[src/rtl/seq_ctrl_pkg.sv]
// Shared types and default widths for the sequence-generator burst controller.
// Latency: n/a (declarations only).
// Backpressure: n/a (declarations only).
package seq_ctrl_pkg;

  localparam int DATA_W_DEF = 32;
  localparam int LEN_W_DEF  = 16;

  typedef enum logic [1:0] {
    IDLE  = 2'd0,
    CLEAR = 2'd1,
    RUN   = 2'd2,
    DRAIN = 2'd3
  } state_e;

endpackage

[src/rtl/seq_out_stage.sv]
// Single-entry valid/ready output register holding one generator term.
// Latency: 1 cycle from load_i to valid_o/data_o.
// Backpressure: holds data_o/valid_o while valid_o & !ready_i; flush_i drops valid.
module seq_out_stage #(
  parameter int DATA_W = 32
) (
  input  logic              clk,
  input  logic              reset_n,
  input  logic              load_i,
  input  logic              flush_i,
  input  logic              ready_i,
  input  logic [DATA_W-1:0] data_i,
  output logic [DATA_W-1:0] data_o,
  output logic              valid_o
);

  logic [DATA_W-1:0] data_d, data_q;
  logic              valid_d, valid_q;

  // Flush beats load; an accepted beat with nothing new behind it empties the slot.
  always_comb begin
    data_d  = data_q;
    valid_d = valid_q;
    if (flush_i) begin
      valid_d = 1'b0;
    end else if (load_i) begin
      data_d  = data_i;
      valid_d = 1'b1;
    end else if (valid_q && ready_i) begin
      valid_d = 1'b0;
    end
  end

  // Output register state.
  always_ff @(posedge clk or negedge reset_n) begin
    if (!reset_n) begin
      data_q  <= '0;
      valid_q <= 1'b0;
    end else begin
      data_q  <= data_d;
      valid_q <= valid_d;
    end
  end

  assign data_o  = data_q;
  assign valid_o = valid_q;

endmodule

[src/rtl/seq_gen_ctrl.sv]
// Burst controller: restarts the generator and streams burst_len terms to a consumer.
// Latency: start at edge k -> gen_clr_o in cycle k+1 -> term0 valid after edge k+2.
// Backpressure: valid_o & !ready_i freezes data_o/valid_o and stops generator advance.
module seq_gen_ctrl
  import seq_ctrl_pkg::*;
#(
  parameter int DATA_W = DATA_W_DEF,
  parameter int LEN_W  = LEN_W_DEF
) (
  input  logic              clk,
  input  logic              reset_n,
  input  logic              start_i,
  input  logic              stop_i,
  input  logic [LEN_W-1:0]  burst_len_i,
  input  logic [DATA_W-1:0] gen_seq_i,
  output logic              gen_clr_o,
  output logic              gen_adv_o,
  output logic [DATA_W-1:0] data_o,
  output logic              valid_o,
  input  logic              ready_i,
  output logic              busy_o,
  output logic [LEN_W-1:0]  count_o,
  output logic              done_o,
  output logic              abort_o
);

  state_e             state_d, state_q;
  logic [LEN_W-1:0]   len_d, len_q;
  logic [LEN_W-1:0]   issued_d, issued_q;
  logic [LEN_W-1:0]   count_d, count_q;
  logic               done_d, done_q;
  logic               abort_d, abort_q;
  logic               clr_d, clr_q;
  logic               load;
  logic               flush;
  logic               accept;

  assign accept = valid_o & ready_i;

  // Next-state, counters and pulse generation; stop_i overrides everything while busy.
  always_comb begin
    state_d  = state_q;
    len_d    = len_q;
    issued_d = issued_q;
    count_d  = count_q;
    done_d   = 1'b0;
    abort_d  = 1'b0;
    clr_d    = 1'b0;
    load     = 1'b0;
    flush    = 1'b0;

    if (accept) count_d = count_q + LEN_W'(1);

    case (state_q)
      IDLE: begin
        if (start_i && !stop_i) begin
          if (burst_len_i != '0) begin
            len_d    = burst_len_i;
            issued_d = '0;
            count_d  = '0;
            clr_d    = 1'b1;
            state_d  = CLEAR;
          end else begin
            // Empty burst completes immediately without touching the generator.
            done_d = 1'b1;
          end
        end
      end
      CLEAR: begin
        if (stop_i) begin
          flush   = 1'b1;
          abort_d = 1'b1;
          state_d = IDLE;
        end else begin
          state_d = RUN;
        end
      end
      RUN: begin
        if (stop_i) begin
          flush   = 1'b1;
          abort_d = 1'b1;
          state_d = IDLE;
        end else begin
          load = (!valid_o || ready_i) && (issued_q < len_q);
          if (load) begin
            issued_d = issued_q + LEN_W'(1);
            if (issued_d == len_q) state_d = DRAIN;
          end
        end
      end
      DRAIN: begin
        if (stop_i) begin
          flush   = 1'b1;
          abort_d = 1'b1;
          state_d = IDLE;
        end else if (accept) begin
          done_d  = 1'b1;
          state_d = IDLE;
        end
      end
      default: state_d = IDLE;
    endcase
  end

  // Controller state registers.
  always_ff @(posedge clk or negedge reset_n) begin
    if (!reset_n) begin
      state_q  <= IDLE;
      len_q    <= '0;
      issued_q <= '0;
      count_q  <= '0;
      done_q   <= 1'b0;
      abort_q  <= 1'b0;
      clr_q    <= 1'b0;
    end else begin
      state_q  <= state_d;
      len_q    <= len_d;
      issued_q <= issued_d;
      count_q  <= count_d;
      done_q   <= done_d;
      abort_q  <= abort_d;
      clr_q    <= clr_d;
    end
  end

  seq_out_stage #(
    .DATA_W (DATA_W)
  ) u_out (
    .clk     (clk),
    .reset_n (reset_n),
    .load_i  (load),
    .flush_i (flush),
    .ready_i (ready_i),
    .data_i  (gen_seq_i),
    .data_o  (data_o),
    .valid_o (valid_o)
  );

  // Advance is combinational so the generator steps on the same edge the term is captured.
  assign gen_adv_o = load;
  assign gen_clr_o = clr_q;
  assign busy_o    = (state_q != IDLE);
  assign count_o   = count_q;
  assign done_o    = done_q;
  assign abort_o   = abort_q;

endmodule

[config.mk]
export PLATFORM = ihp-sg13g2
export DESIGN_NAME = seq_gen_ctrl
export DESIGN_NICKNAME = d
export VERILOG_FILES = /design/src/rtl/seq_ctrl_pkg.sv /design/src/rtl/seq_out_stage.sv /design/src/rtl/seq_gen_ctrl.sv
export SDC_FILE = /design/constraint.sdc
export NUM_CORES = 1
export LEC_CHECK = 0
export BUFFER_PORTS_ARGS = -buffer_cell sg13g2_buf_1
export CAP_MARGIN = 20
export CORE_MARGIN = 25
export CORE_UTILIZATION = 55
export CTS_CLUSTER_DIAMETER = 80
export DETAILED_ROUTE_END_ITERATION = 10
export HOLD_SLACK_MARGIN = 0.05
export PLACE_DENSITY = 0.85
export SYNTH_ARGS = -nofsm -noshare
export SYNTH_HDL_FRONTEND = slang
export SYNTH_HIERARCHICAL = 1
export SYNTH_SLANG_ARGS = --single-unit
[constraint.sdc]
create_clock -name clk -period 2.5 [get_ports clk]
set_clock_uncertainty 0.2 [all_clocks]
set_input_delay 0.375 -clock clk [delete_from_list [all_inputs] [get_ports clk]]
set_output_delay 0.375 -clock clk [all_outputs]
set_load 0.1 [all_outputs]
======== Word level (Yosys, flattened, before mapping) ========
Index checks and enable logic that the tools add are counted.
word-level totals
  flip-flop bits (word level) ............. 86
  input bits .............................. 53
  output and inout port bits .............. 54
  logic and storage cells ................. 74
operators by class
  add/subtract/negate cells ............... 2
  $lt $le $gt $ge ......................... 1
  equal/unequal tests ..................... 11
  mux-type cells .......................... 33
  bitwise logic cells ..................... 2
  reductions and logical operators ........ 16
operators with widths
  operator                 number
  $mux W16                 8
  $add A16 B1 Y16 const B  2
  $pmux W16 S2             1
  $eq A16 B16 Y1           1
  $lt A16 B16 Y1           1
  $mux W2                  8
  $reduce_bool A16 Y1      1
  $mux W1                  14
  $reduce_and A5 Y1        2
  $ne A3 B3 Y1 const B     3
  $ne A2 B2 Y1 const B     4
  $pmux W2 S4              1
  $eq A2 B2 Y1 const B     2
  $reduce_bool A2 Y1       2
  $logic_and A1 B1 Y1      3
  $reduce_and A3 Y1        1
  $reduce_bool A3 Y1       1
  $reduce_or A3 Y1         1
  $eq A2 B1 Y1 const B     1
  $logic_not A1 Y1         2
  $logic_not A2 Y1         1
  $pmux W1 S2              1
  $reduce_and A2 Y1        1
  $and A1 B1 Y1            1
  other kinds (2)          2

======== Longest topological paths before layout ========
Gate-level depths: netlist of the first run.
  word-level depth ........................ 7
  depth in mapped cells ................... 12
  depth with buffers taken out ............ 8

======== Hierarchy ========
The synthesis of the first run kept the hierarchy.
by module, submodules not included
  module         times used  cells an instance  area each (µm²)  sequential area each (µm²)
  seq_gen_ctrl   1           353                5698.9           2596.4
  seq_out_stage  1           73                 2396.8           1616.6

======== Worst setup path before layout of the first run ========
OpenSTA, ideal clock, no wires.
  path kind ............................... register -> register
  start point ............................. register u_out.valid_q (netlist: u_out/valid_o)
  end point ............................... register u_out.data_q[0] (netlist: u_out/data_o[0])
  library setup time ...................... 0.126 ns
  data arrival time ....................... 1.934 ns
  required time ........................... 2.174 ns
  slack ................................... 0.240 ns
  stages on the path, launching flop included .. 11
  path buffers ............................ 3
  period minus slack after synthesis ...... 2.260 ns
  cell sequence ........................... dfrbpq_1 nor2b_1 a221oi_1 and3_1 o21ai_1 buf_1 inv_1 nor2b_2 buf_8 buf_16 mux2_1
between the ends
  cells in the longest elaborated chain, start to end .. 6
RTL lines
  item                                RTL line             text
  start, declared                     seq_out_stage.sv:18  logic valid_d, valid_q;
  start signal, assigned              seq_out_stage.sv:41  valid_q <= valid_d;
  $logic_not A1 Y1                    seq_gen_ctrl.sv:84   load = (!valid_o || ready_i) && (issued_q < len_q);
  $logic_or A1 B1 Y1                  seq_gen_ctrl.sv:84
  $logic_and A1 B1 Y1                 seq_gen_ctrl.sv:84
  $mux W1                             seq_gen_ctrl.sv:79   if (stop_i) begin
  $mux W1                             seq_gen_ctrl.sv:54   case (state_q)
  net gen_adv_o                       seq_gen_ctrl.sv:17   output logic gen_adv_o,
  $reduce_and A2 Y1 (no source line)  --
  end signal, assigned                seq_out_stage.sv:40  data_q <= data_d;
  end, declared                       seq_out_stage.sv:17  logic [DATA_W-1:0] data_d, data_q;
The timed path passes the listed nets, and every way through them passes these cells.
A chain may end at the register's enable or synchronous reset.

======== Worst setup path after layout of the first run ========
  start point ............................. register issued_q[1]
  end point ............................... output gen_adv_o
between the ends
  cells in the longest elaborated chain, start to end .. 4
RTL lines
  item                    RTL line             text
  start, declared         seq_gen_ctrl.sv:29   logic [LEN_W-1:0] issued_d, issued_q;
  start signal, assigned  seq_gen_ctrl.sv:118  issued_q <= issued_d;
  $lt A16 B16 Y1          seq_gen_ctrl.sv:84
  $logic_and A1 B1 Y1     seq_gen_ctrl.sv:84
  $mux W1                 seq_gen_ctrl.sv:79
  $mux W1                 seq_gen_ctrl.sv:54
  end, declared           seq_gen_ctrl.sv:17
No other way between the ends.

==> impl_metrics.csv, run 1 <==
group,metric,value,unit
run_status,outcome,"finished with violations",
run_status,violations,"fanout limit",
global_routing,track_usage,8.87,%
critical_path,worstPathArrival,1.69,ns
global_routing,grt_max_degree,17,
routing,routed_via_density,6.50,
critical_path,r2r_start,"issued_q[1]",
timing,rsz0062_at_grt,"false",
cts,cts_setup_buffers,0,
synth,synth.area.top_cells,"dfrbpq_1 52%, mux2_1 11%, nor2_1 2.9%, xor2_1 2.9%, o21ai_1 2.6%",
cts,cts-root-buf,"buf_4",
routing,routed_wl,19.0,mm
timing,drv_fanout,1,
synth,yosysUniqueCellTypes,32,
finish,n_fill_cell,567,
power_and_ir_drop,seqPwrFrac,50.3,%
placed_design,place_area,0.00881,mm^2
timing,period_share,90.8,%
power_and_ir_drop,power.internal,0.00317,W
synth,synth_top_cell_by_area,"dfrbpq_1",
synth,yosysWarnings,4,
routing,drt_first_pass_iters,5,
timing,tightest_slew,0.460,ns
critical_path,path_max_fanout,6,
global_routing,antenna_found_initial,0,
cts,cts_sinks,86,
routing,ant_nets,0,
timing,setup_viol,0,
global_routing,grt_overflow,0,
power_and_ir_drop,power_density,490,mW/mm^2
flow_run,drv_cap,0,
critical_path,start_kind,"register",
hold_path,min_to,"len_q[15]",
placed_design,dp_slack,0.407,ns
synth,syn_area,0.00810,mm^2
placed_design,place_congestion,0.531,
critical_path,worst_r2r_path_depth,10,
critical_path,ff2ff_setup_slack,0.32,ns
cts,cts.path.max_buffers,2,
routing,metal4_length,1.69,mm
floorplanning,floorplan.initialDensity,57.3,%
critical_path,worst_ep_required_time,1.92,ns
placed_design,io_buffer_count,106,
critical_path,setup.worst_path.end_class,"primary output",
timing,fin_setup_tns,0,ns
finish,utilization,70.3,%
power_and_ir_drop,p_sw_share,35.0,%
routing,dr_wl_metal3,6.69,mm
global_routing,grt_pass1_wl,28.7,mm
floorplanning,rows,31,
synth,synth.yosys.seq_area_share,52.0,%
synth,ys_ff_latch,86,
cts,cts_buffers,17,
timing,hold_viol,0,
floorplanning,die-area,0.0294,mm^2
routing,metal2Wirelength,10.6,mm
placed_design,dp_hpwl,13.4,mm
finish,insertedDiodeCount,0,
synth,syn_nets,479,
critical_path,r2r_end,"u_out/data_o[20]",
timing,fin_crit,2.27,ns
cts,clk_pin_slew_worst_paths,0.03,ns
timing,setup_ws,0.231,ns
synth,avgSynthCellArea,19.0,um^2
power_and_ir_drop,clkPwrFrac,17.7,%
routing,drc_errors,0,
global_routing,grt_pass1_vias,3844,
floorplanning,boundaryPins,107,
routing,routedWlPerCell,30.8,um
timing,final_max_slew_viol_count,0,
cts,htreeDepth,4,
finish,final_cell_area,0.00993,mm^2
hold_path,hold_path.class,"input port to register",
cts,cts_tree,"done",
hold_path,holdPathStages,2,
power_and_ir_drop,ir_drop,11300,uV
cts,clk_latency,0.33,ns
power_and_ir_drop,comb_power_share,32.0,%
power_and_ir_drop,power_leakage,342,nW
hold_path,hp-start,"burst_len_i[15]",
synth,syn-instance-count,426,
finish,nets,662,
critical_path,critPathKind,"register to primary output",
floorplanning,die_y,171,um
timing,slew_headroom,81.7,%
routing,drt_iter0_drc,422,
power_and_ir_drop,p_switching,0.00170,W
floorplanning,core,0.0141,mm^2
power_and_ir_drop,p_total,0.00487,W
finish,area.growth.synth_to_final,22.6,%
finish,drive_gt1_share,3.89,%
floorplanning,n_tap_cell,0,
timing,fmax,0.441,GHz
floorplanning,die_w,171,um
routing,vias,4013,
synth,netlist.area_leader.share,52.0,%
## what timing repair did
item	CTS	global route
hold buffers	39	2
hold endpoints to repair	39	2
gates resized for setup	0	0
## metal layers
| layer | GRT usage, % | part of all wire (%) |
|---|---|---|
| Metal4 | 0.854 | 8.9 |
| Metal3 | 10.8 | 35 |
| Metal5 | 0 | 0.063 |
| Metal2 | 25.6 | 56 |
## power groups by stage
| stage | Clock, W | Combinational [W] | Sequential (W) |
|---|---|---|---|
| after global placement | 0 | 0.00149 | 0.00244 |
| after detailed placement | 0 | 0.00150 | 0.00245 |
| after global routing | 0.000926 | 0.00163 | 0.00248 |
| after floorplan | 0 | 0.000384 | 0.00330 |
| final | 0.000860 | 0.00156 | 0.00245 |
| after CTS | 0.000858 | 0.00154 | 0.00243 |
## placed cells by master (no fill, tap or decap)
master | synthesis | final
or2_1 | 10 | 10
xnor2_1 | 14 | 14
a221oi_1 | 5 | 5
buf_8 | 3 | 16
nor4_2 | 1 | 1
mux2_2 | 2 | 2
mux2_1 | 49 | 49
xor2_1 | 16 | 16
buf_4 | 3 | 2
and4_1 | 2 | 2
nand2b_1 | 20 | 20
or3_1 | 4 | 4
nor2b_2 | 1 | 1
dfrbpq_1 | 86 | 86
buf_1 | 8 | 138
and2_1 | 6 | 6
nor4_1 | 7 | 7
buf_2 | 1 | 2
dlygate4sd3_1 | 0 | 41
nand3_1 | 19 | 19
nand2_1 | 27 | 27
nand3b_1 | 5 | 5
nor2_1 | 32 | 32
a21oi_1 | 12 | 12
a22oi_1 | 3 | 3
o21ai_1 | 23 | 23
and3_1 | 2 | 2
a21o_1 | 12 | 12
nand4_1 | 9 | 9
nor3_1 | 9 | 9
nor2b_1 | 18 | 18
inv_1 | 14 | 24
## worst max-delay path: stages (launching register included)
cell      delay (ns)
dfrbpq_1        0.23
buf_1           0.16
nand2b_1        0.13
a221oi_1        0.16
nand3b_1        0.11
a221oi_1        0.11
o21ai_1         0.15
inv_1           0.11
buf_2           0.22
## flip-flops by register name, summed over array words and instances (netlist names)
| signal | flops |
|---|---|
| gen_clr_o | 1 |
| abort_o | 1 |
| issued_q | 16 |
| done_o | 1 |
| count_o | 16 |
| state_q | 2 |
| u_out/valid_o | 1 |
| len_q | 16 |
| u_out/data_o | 32 |
## per-stage QoR
step / hold slack (ns) / std cells
4_1_cts: 0.0510 / 615
6_report: 0.0644 / 617
5_1_grt: 0.0529 / 617
3_5_place_dp: 0.108 / 549
2_1_floorplan: 0.0878 / 426
3_3_place_gp: 0.107 / 549
## cell usage after synthesis (all sizes together)
library cell  count
buf              18
nor3              9
nand2b           20
and3              2
and4              2
nor4              8
or2              10
a22oi             3
inv              14
o21ai            23
nor2b            19
a21o             12
or3               4
xnor2            14
nand3            19
and2              6
nor2             32
nand3b            5
a21oi            12
xor2             16
dfrbpq           86
nand2            27
nand4             9
mux2             51
a221oi            5
## layout make-up
type	instances	area, um^2	share of cell area [%]
timing repair buffer	182	1700	17.2
sequential	86	4210	42.4
clock inverter	10	54.4	0.548
multi-input combinational	308	3490	35.1
clock buffer	17	392	3.95
inverter	14	76.2	0.768
## kinds of logic (layout without fill, tap and decap cells)
| kind of cell | after synthesis | in the layout | synth area share [%] |
|---|---|---|---|
| flops | 86 | 86 | 52.0 |
| buf+inv | 32 | 223 | 4.86 |
| mux | 51 | 51 | 11.5 |
| xor+xnor | 30 | 30 | 5.38 |
| compound gates | 55 | 55 | 7.10 |
| simple gates | 172 | 172 | 19.1 |
## how the worst max path moves through the flow
stage                       start                to  slack (ns)  cells past startpoint
floorplan           u_out/valid_o   u_out/data_o[0]        0.24                     10
global placement      issued_q[1]  u_out/data_o[19]        0.45                     10
detailed placement    issued_q[1]  u_out/data_o[27]        0.41                     10
CTS                   issued_q[8]         gen_adv_o        0.22                      7
global route          issued_q[8]         gen_adv_o        0.08                      7
finish                issued_q[1]         gen_adv_o        0.23                      8
No activity file was read; power rests on OpenSTA's default activity.
==> run 2, diff against run 1 <==
--- a/config.mk
+++ b/config.mk
@@ -5,6 +5,7 @@
 export SDC_FILE = /design/constraint.sdc
 export NUM_CORES = 1
 export LEC_CHECK = 0
+export ABC_AREA = 1
 export BUFFER_PORTS_ARGS = -buffer_cell sg13g2_buf_1
 export CAP_MARGIN = 20
 export CORE_MARGIN = 25
==> impl_metrics.csv, run 2 <==
group,metric,value,unit
timing,slew_headroom,82.0,%
placed_design,place_congestion,0.551,
synth,synth_top_cell_by_area,"dfrbpq_1",
finish,largest_reg_flops,32,
synth,synth_mux_area_share,1.35,%
global_routing,grt_pass1_vias,4253,
routing,routed_wl,18.3,mm
power_and_ir_drop,p_switching,0.00208,W
cts,cts_sinks,86,
power_and_ir_drop,power.internal,0.00341,W
synth,synth.area.top_cells,"dfrbpq_1 52%, nand2_2 9.2%, nand3_1 5.3%, nand2_1 5.1%, nor2_1 4.7%",
synth,synth_xor_area_share,3.61,%
timing,final_max_slew_viol_count,0,
cts,cts_buffers,17,
floorplanning,boundaryPins,107,
critical_path,critPathKind,"input port to primary output",
synth,synth.yosys.seq_area_share,52.4,%
cts,htreeDepth,4,
finish,utilization,72.4,%
cts,clk_latency,0.33,ns
cts,cts-root-buf,"buf_4",
power_and_ir_drop,power_leakage,316,nW
routing,routedWlPerCell,25.7,um
synth,syn_area,0.00804,mm^2
run_status,violations,"fanout limit",
finish,multi_input_area,0.00339,mm^2
routing,routed_via_density,5.77,
critical_path,worstPathArrival,1.76,ns
floorplanning,n_tap_cell,0,
flow_run,drv_cap,0,
cts,cts_tree,"done",
finish,final_cell_mix,"145 x buf_1, 85 x dfrbpq_1, 68 x nand2_2, 58 x inv_1, 56 x nand2_1",
synth,synth.most_common_cell,"dfrbpq_1",
routing,drt_iter0_drc,331,
critical_path,ff2ff_setup_slack,0.20,ns
power_and_ir_drop,clkPwrFrac,15.4,%
hold_path,hold_path.class,"input port to register",
timing,fin_crit,2.33,ns
floorplanning,die-area,0.0292,mm^2
global_routing,grt_overflow,0,
finish,n_fill_cell,612,
routing,drc_errors,0,
placed_design,dp_hpwl,13.5,mm
synth,synth_common_cells,"86 x dfrbpq_1, 68 x nand2_2, 56 x nand2_1, 52 x nor2_1, 48 x inv_1",
power_and_ir_drop,seqPwrFrac,48.4,%
power_and_ir_drop,power_density,540,mW/mm^2
timing,drv_fanout,1,
critical_path,setup.worst_path.end_class,"primary output",
synth,yosysWarnings,4,
global_routing,antenna_found_initial,0,
timing,setup_viol,0,
global_routing,grt_pass1_wl,28.7,mm
finish,area.growth.synth_to_final,26.7,%
finish,regArea,0.00421,mm^2
finish,nets,757,
floorplanning,die_y,171,um
finish,insertedDiodeCount,0,
floorplanning,floorplan.initialDensity,57.2,%
timing,fmax,0.429,GHz
routing,drt_first_pass_iters,4,
timing,rsz0062_at_grt,"false",
cts,clk_pin_slew_worst_paths,0.03,ns
synth,syn-instance-count,504,
timing,setup_ws,0.168,ns
synth,synth_compound_area_share,6.09,%
timing,hold_viol,0,
power_and_ir_drop,comb_power_share,36.2,%
finish,layout_commonest_cell,"buf_1",
finish,fin_cells,712,
synth,synth_comb_area_leader,"simple AND/OR/NAND/NOR gates",
floorplanning,core,0.0141,mm^2
synth,netlist.area_leader.share,52.4,%
floorplanning,die_w,171,um
timing,fin_setup_tns,0,ns
placed_design,io_buffer_count,106,
routing,vias,4109,
critical_path,start_kind,"input port",
synth,syn_nets,557,
floorplanning,rows,31,
power_and_ir_drop,ir_drop,5280,uV
timing,tightest_slew,0.451,ns
run_status,outcome,"finished with violations",
routing,ant_nets,0,
synth,yosysUniqueCellTypes,29,
synth,ys_ff_latch,86,
global_routing,track_usage,8.76,%
placed_design,dp_cells,638,
synth,avgSynthCellArea,16.0,um^2
timing,period_share,93.3,%
power_and_ir_drop,p_sw_share,37.9,%
cts,cts.path.max_buffers,2,
synth,synth_ff_type,"dfrbpq_1",
finish,drive_gt1_share,14.9,%
placed_design,dp_slack,-0.0803,ns
critical_path,worst_ep_required_time,1.92,ns
critical_path,path_max_fanout,5,
global_routing,grt_max_degree,17,
synth,synth-simple-area-share,30.9,%
[run 2: layer usage]
metal	global-route usage [%]	vias to the layer above	wire length [um]
Metal1	-	2106	-
Metal2	22.5	1896	9680
Metal3	13.4	103	7910
Metal4	0.156	4	616
Metal5	0	-	79
[run 2: final cells by class]
cell class / count / area share, %
clock buffers: 17 / 3.85
clock inverters: 10 / 0.534
multi-input cells: 354 / 33.3
inverters: 49 / 2.64
repair buffers: 196 / 18.3
flip-flops and latches: 86 / 41.4
[run 2: power by group through the flow]
stage,Clock [W],Combinational (W),Sequential (W)
floorplan,0,0.000656,0.00356
global placement,0,0.00189,0.00266
detailed placement,0,0.00193,0.00267
CTS,0.000862,0.00198,0.00266
global route,0.000917,0.00211,0.00270
finish,0.000847,0.00199,0.00266
[run 2: cells by family (layout without fill, tap and decap cells)]
| kind of cell | after synthesis | in the layout |
|---|---|---|
| XOR/XNOR | 20 | 20 |
| AND/OR/NAND/NOR | 276 | 276 |
| AO/OA/AOI/OAI | 52 | 52 |
| buffers and inverters | 64 | 272 |
| flip-flops | 86 | 86 |
| multiplexers | 6 | 6 |
[run 2: final timing paths]
kind / from / to / depth (start not counted)
setup / recovery: burst_len_i[11] / gen_adv_o / 10
hold / removal: burst_len_i[1] / len_q[1] / 2
setup reg to reg: len_q[2] / u_out/data_o[31] / 21
hold reg to reg: u_out/data_o[26] / u_out/data_o[26] / 2
max in group asynchronous: reset_n / u_out/data_o[17] / 4
min in group asynchronous: reset_n / u_out/data_o[6] / 1
[run 2: critical path: stages]
cell and delay, ns:
dlygate4sd3_1 0.38, buf_1 0.10, nor4_1 0.16, nand4_1 0.14, buf_4 0.12, nor2_1 0.11, nor2_1 0.06, nand2_1 0.11
nor2_2 0.09, buf_8 0.12
[run 2: stage by stage]
stage | area, um^2 | hold WS, ns | power [W]
after floorplan | 8050 | 0.0800 | 0.00422
after global placement | 8950 | 0.0751 | 0.00455
after detailed placement | 8950 | 0.0763 | 0.00460
after CTS | 10100 | 0.0542 | 0.00550
after global routing | 10200 | 0.0576 | 0.00573
final | 10200 | 0.0699 | 0.00550
[run 2: timing repair]
item | in CTS | in global routing
cloned | 0 | 0
gates resized for setup | 1 | 8
hold buffers | 45 | 0
setup endpoints to repair | 1 | 41
setup buffers | 1 | 1
pin swaps | 1 | 1
hold endpoints to repair | 45 | 0
